## src/rtl/mips_mult_pipe.sv

```systemverilog
// Pipelined 32x32 multiplier (P0..P3 + W) that owns the shared register-file write port.
// Optional macro MIPS_MULT_HI_EN adds the hi_we/hi_wdata outputs for the HI register.
module mips_mult_pipe #(
  parameter int DATA_W      = 32,
  parameter int REG_ADDR_W  = 5,
  parameter int MULT_STAGES = 4
) (
  input  logic                  clk,
  input  logic                  rst,
  input  logic                  mult_start_D,
  input  logic                  mult_signed_D,
  input  logic                  flush_D,
  input  logic [DATA_W-1:0]     src_a_D,
  input  logic [DATA_W-1:0]     src_b_D,
  input  logic [REG_ADDR_W-1:0] dest_addr_D,
  input  logic                  alu_we_W,
  input  logic [REG_ADDR_W-1:0] alu_addr_W,
  input  logic [DATA_W-1:0]     alu_data_W,
  output logic                  reg_we,
  output logic [REG_ADDR_W-1:0] reg_waddr,
  output logic [DATA_W-1:0]     reg_wdata,
  output logic                  mult_busy,
`ifdef MIPS_MULT_HI_EN
  output logic                  hi_we,
  output logic [DATA_W-1:0]     hi_wdata,
`endif
  output logic                  wb_collision
);

`ifdef MIPS_MULT_HI_EN
  localparam int PW = 2*DATA_W;
`else
  localparam int PW = DATA_W;
`endif

  // vld_pipe[0] = P0 ... vld_pipe[MULT_STAGES] = W
  logic [MULT_STAGES:0]                 vld_pipe;
  logic [MULT_STAGES:0][REG_ADDR_W-1:0] dest_pipe;
  logic [MULT_STAGES:1][PW-1:0]         prod_pipe;
  logic                                 sgn_p0;
  logic [DATA_W-1:0]                    a_p0, b_p0;
  logic                                 coll_q;

  logic                issue;
  logic [2*DATA_W-1:0] prod_full;
  logic                w_vld;
  logic [PW-1:0]       w_prod;

  assign issue = mult_start_D & ~flush_D;
  assign w_vld = vld_pipe[MULT_STAGES];
  assign w_prod = prod_pipe[MULT_STAGES];

  function automatic logic [2*DATA_W-1:0] ext(input logic [DATA_W-1:0] v, input logic s);
    return {{DATA_W{s & v[DATA_W-1]}}, v};
  endfunction

  // Full-width product of extended operands; truncation yields the MULT/MULTU result.
  assign prod_full = ext(a_p0, sgn_p0) * ext(b_p0, sgn_p0);

`ifndef MIPS_MULT_HI_EN
  logic [DATA_W-1:0] prod_hi_unused;
  assign prod_hi_unused = prod_full[2*DATA_W-1:DATA_W];
`endif

  always_ff @(posedge clk) begin
    if (!rst) begin
      vld_pipe  <= '0;
      dest_pipe <= '0;
      prod_pipe <= '0;
      sgn_p0    <= 1'b0;
      a_p0      <= '0;
      b_p0      <= '0;
      coll_q    <= 1'b0;
    end else begin
      vld_pipe  <= {vld_pipe[MULT_STAGES-1:0], issue};
      dest_pipe <= {dest_pipe[MULT_STAGES-1:0], dest_addr_D};
      if (issue) begin
        sgn_p0 <= mult_signed_D;
        a_p0   <= src_a_D;
        b_p0   <= src_b_D;
      end
      prod_pipe[1] <= prod_full[PW-1:0];
      for (int i = 2; i <= MULT_STAGES; i++) prod_pipe[i] <= prod_pipe[i-1];
      if (w_vld && alu_we_W) coll_q <= 1'b1;
    end
  end

  // Multiplier has priority; $zero is never written by either source.
  always_comb begin
    reg_we       = 1'b0;
    reg_waddr    = '0;
    reg_wdata    = '0;
    mult_busy    = 1'b0;
    wb_collision = 1'b0;
    if (rst) begin
      if (w_vld) begin
        reg_waddr = dest_pipe[MULT_STAGES];
        reg_wdata = w_prod[DATA_W-1:0];
        reg_we    = 1'b1;
      end else if (alu_we_W) begin
        reg_waddr = alu_addr_W;
        reg_wdata = alu_data_W;
        reg_we    = 1'b1;
      end
      if (reg_waddr == '0) reg_we = 1'b0;
      mult_busy    = |vld_pipe;
      wb_collision = coll_q;
    end
  end

`ifdef MIPS_MULT_HI_EN
  assign hi_we    = rst & w_vld;
  assign hi_wdata = (rst & w_vld) ? w_prod[PW-1:DATA_W] : '0;
`endif

endmodule

```

## config.mk

```make
export PLATFORM = asap7
export DESIGN_NAME = mips_mult_pipe
export DESIGN_NICKNAME = d
export VERILOG_FILES = /design/src/rtl/mips_mult_pipe.sv
export SDC_FILE = /design/constraint.sdc
export NUM_CORES = 2
export LEC_CHECK = 0
export BUFFER_PORTS_ARGS = -buffer_cell BUFx3_ASAP7_75t_R
export CORE_UTILIZATION = 54
export CORNER = WC
export CTS_BUF_LIST = BUFx8_ASAP7_75t_R
export DETAILED_ROUTE_END_ITERATION = 12
export PLACE_DENSITY = 0.83
export SLEW_MARGIN = 20
export SYNTH_ARGS = -nofsm -noshare
export SYNTH_HDL_FRONTEND = slang
export SYNTH_SLANG_ARGS = --single-unit
```

## constraint.sdc

```tcl
# times in ps, capacitances in fF
create_clock -name clk -period 1550 [get_ports clk]
set_input_delay 77.5 -clock clk [delete_from_list [all_inputs] [get_ports clk]]
set_output_delay 77.5 -clock clk [all_outputs]
set_load 1 [all_outputs]
```

======== After elaboration in Yosys (flattened, before gate mapping) ========
Index checks and enable logic that the tools add are counted.
word-level totals
  bits in registers ....................... 224
  input bits .............................. 112
  output and inout bits ................... 40
operators by class
  multiply operators ...................... 1
  mux-type cells .......................... 13
  bitwise gates (word level) .............. 4
  reductions and logical operators ........ 3
operators by type and width
  cell               number
  $mux 32            3
  $mul 33x33->32     1
  $mux 5             4
  $mux 1             6
  $logic_not 5->1    1
  $reduce_or 5->1    1
  $and 1x1->1        3
  $logic_and 1x1->1  1
  $not 1->1          1

======== Longest topological paths before layout ========
  depth in word-level cells ............... 6
  mapped depth ............................ 34

======== Worst setup path before layout ========
Ideal clock, no wire load.
  path type ............................... register -> register
  from .................................... register a_p0[1]
  to ...................................... register prod_pipe[31] (netlist name)
  setup time .............................. 28.1 ps
  arrival time ............................ 1597.6 ps
  data required time ...................... 1521.9 ps
  path slack .............................. -75.7 ps
  cell stages (with the launch flop) ...... 30
  buffers on the path ..................... 3
  clock period less this slack ............ 1625.7 ps
  cells stage by stage .................... DFFHQNx1 BUFx2 BUFx2 BUFx2 NOR2x1 XNOR2x2 XNOR2x2 FAx1 OR3x1 AO21x1 OA21x2 OA21x2 XNOR2x2 XOR2x2 FAx1 INVx1 FAx1 XOR2x2 OA21x2 OR4x1 AO21x1 AO221x1 AND2x2 MAJx2 NAND2x1 AND4x1 AOI211x1 AO21x1 XNOR2x1 AND2x2
on the way
  word-level cells in the longest chain between the ends .. 1
ends and longest elaborated chain
  what                    RTL line  RTL
  from (decl)             41        logic [DATA_W-1:0] a_p0, b_p0;
  from (signal assigned)  79        a_p0 <= src_a_D;
  $mul 33x33->32          58        assign prod_full = ext(a_p0, sgn_p0) * ext(b_p0, sgn_p0);
  to (decl)               39        logic [MULT_STAGES:1][PW-1:0] prod_pipe;
No other way between the ends.
A chain may end at the register's enable or synchronous reset.

======== Final worst setup path ========
  from .................................... register b_p0[3]
  to ...................................... register prod_pipe[31] (netlist name)
on the way
  word-level cells in the longest chain between the ends .. 1
ends and longest elaborated chain
  what                    RTL line  RTL
  from (decl)             41
  from (signal assigned)  80        b_p0 <= src_b_D;
  $mul 33x33->32          58
No other way between the ends.

==> results.yml <==
outcome:
  outcome: "complete, no violations"
clock_tree:
  htree_levels: 1
  cts_buffer_depth: 3
  clkSlewWorstSetupHoldPaths_ps: 23
  cts_buffers: 27
  root_buffer: "BUFx8"
  clock_latency_ps: 124
  numClockSinks: 223
  cts_tree: "built"
global_route:
  grt_pass1_wl_um: 10600
  grt_util_all_layers_pct: 10.9
  grt_max_degree: 86
  grt_overflow: 0
  grt_pass1_vias: 21300
cells_and_area:
  layout.cells.most_common: "INVx1"
  finalNetCount: 3712
  drive_gt1_share_pct: 31.6
  nFillCells: 2916
  fin_area_um2: 377
  most-common-layout-cells: "INVx1, NOR2x1, FAx1, DFFHQNx1, BUFx3"
  diodes: 0
  final_util_pct: 59.5
  layout.cells.non_filler: 3453
  syn2layout_area_growth_pct: 8.99
floorplan:
  die_h_um: 27.3
  pin_count: 152
  die_w_um: 27.3
  die-area_um2: 746
  row_count: 93
  start_util_pct: 54.5
  coreArea_um2: 635
min_path:
  hp-class: "in -> reg"
  hp-start: "src_a_D[12]"
sta:
  timing.fmax_mhz: 664
  fin_ws_ps: 45.0
  finalSetupViolations: 0
  post-route-period-util_pct: 97.1
  final_max_slew_viol_count: 0
  worstMarginPinSlew_ps: 239
  hold_ws_ps: 6.20
  skew_ps: 11.3
  period_needed_ps: 1505
  hold_violations: 0
  final.setup.tns_ps: 0
  slew-limit-headroom_pct: 25.3
setup_path:
  cpLargestDelayFamily: "adder cells"
  criticalPathCategory: "reg -> reg"
  cp-end-kind: "flop"
  path_buf_inv: 6
  worstReg2RegStart: "b_p0[3]"
  cpMaxStageDelayCell: "DFFHQNx2"
  slowest_delay_ps: 120
  cpMostUsedCell: "FAx1"
  critical_path_required_ps: 1649
  critPathLaunchType: "flop"
  worst-path-max-fanout: 6
  worstPathArrival_ps: 1604
  crit_start: "b_p0[3]"
logic_synthesis:
  synth.distinct_cells: 38
  yosys_warnings: 1
  synth_flop_cell: "DFFHQNx1"
  syn_area_um2: 346
  syn-instance-count: 3016
  synth_fp_nets: 3527
  synth_seq_area_share_pct: 18.8
  ys_seq_elements: 223
  syn_area_per_cell_um2: 0.115
  async_flop_share_pct: 0
routing:
  m2_length_um: 2060
  wl_m4_um: 1080
  drcViolationCount: 0
  via_per_inst: 6.45
  drtIter0Drc: 505
  topRoutingLayerUsed: "M6"
  dr_wl_m3_um: 3310
  wl_per_cell_um: 1.91
  totalWireLength_um: 6600
  first_pass_iters: 4
  vias: 22300
  ant_nets: 0
power:
  p_total_uw: 544
  leakage_nw: 4600
  ir_drop_mv: 0.721
  p_per_area_nw_per_um2: 1440
placement:
  gp_congestion: 0.612
  dp_slack_ps: -3.11
  dpl_cell_area_um2: 361
  dp_cells: 3289
  numPortBuffers: 150
  place_hpwl_um: 5400
run:
  cap_viol_max_count: 0
repair_timing:
item | 4_1_cts | 5_1_grt
gates resized for setup | 0 | 8
pin swaps | 1 | 34
cloned | 0 | 0
endpoints found under the hold margin | 49 | 14
setup endpoints to repair | 1 | 4
hold buffers | 49 | 14
setup buffers | 1 | 47
Yosys cell counts, drive strengths merged, types with 30 or more instances:
library cell / n / area (um2)
AND2: 88 / 7.70
AO22: 36 / 4.72
BUF: 252 / 18.4
DFFHQN: 223 / 65.0
FA: 399 / 81.4
INV: 708 / 31.0
MAJ: 30 / 3.94
NAND2: 77 / 6.74
NOR2: 659 / 57.6
OA211: 71 / 8.28
OR2: 81 / 7.09
OR3: 38 / 3.32
XNOR2: 166 / 26.7
XOR2: 74 / 11.9
power breakdown:
group	leakage, nW	internal [mW]	switching, mW	total [mW]
clock network	109	0.0521	0.0472	0.0994
logic	3880	0.132	0.140	0.276
registers	608	0.157	0.0108	0.168
total	4600	0.341	0.198	0.544
worst reg2reg max path, delay by kind of cell, from the launching register on:
| family | cells | stage delay [ps] |
|---|---|---|
| compound gates | 8 | 308 |
| xor+xnor | 5 | 235 |
| fa+ha+maj | 7 | 408 |
| buf+inv | 6 | 217 |
| flops | 1 | 120 |
| simple gates | 6 | 195 |
routing by layer:
| layer | track usage, % | vias up |
|---|---|---|
| M7 | 0 | - |
| M2 | 25.8 | 12300 |
| M3 | 22.6 | 1748 |
| M5 | 1.71 | 4 |
| M4 | 3.18 | 131 |
| M6 | 0 | 0 |
| M1 | - | 8118 |
sequential cells by signal, summed over array words and instances, names as in the netlist:
name	count
vld_pipe	5
coll_q	1
b_p0	32
prod_pipe	96
dest_pipe	25
w_prod	32
a_p0	32
kinds of logic (layout without fill, tap and decap cells):
family	Yosys count	count (layout)	share of synthesized area [%]
AO/OA/AOI/OAI	190	190	6.43
flip-flops	223	223	18.8
buffers and inverters	960	1164	14.3
adder cells (fa/ha/maj)	429	429	24.7
XOR/XNOR	240	240	11.1
AND/OR/NAND/NOR	974	974	24.7
final cells by class:
type                       count  area, um2  share of cell area (%)
multi-input combinational   1833        232                    61.4
sequential                   223       65.4                    17.3
inverter                     708       31.0                    8.22
clock buffer                  29       5.07                    1.34
timing repair buffer         408       35.9                    9.50
clock inverter                19       1.33                   0.352
tap                          233       6.79                    1.80
path summary, 6_finish.rpt:
kind                    to  slack (ps)  depth (start not counted)
max reg2reg  prod_pipe[31]          45                         32
min               a_p0[12]           6                          2
min reg2reg  prod_pipe[78]          64                          1
max          prod_pipe[31]          45                         32
No activity file was read; power rests on OpenSTA's default activity.
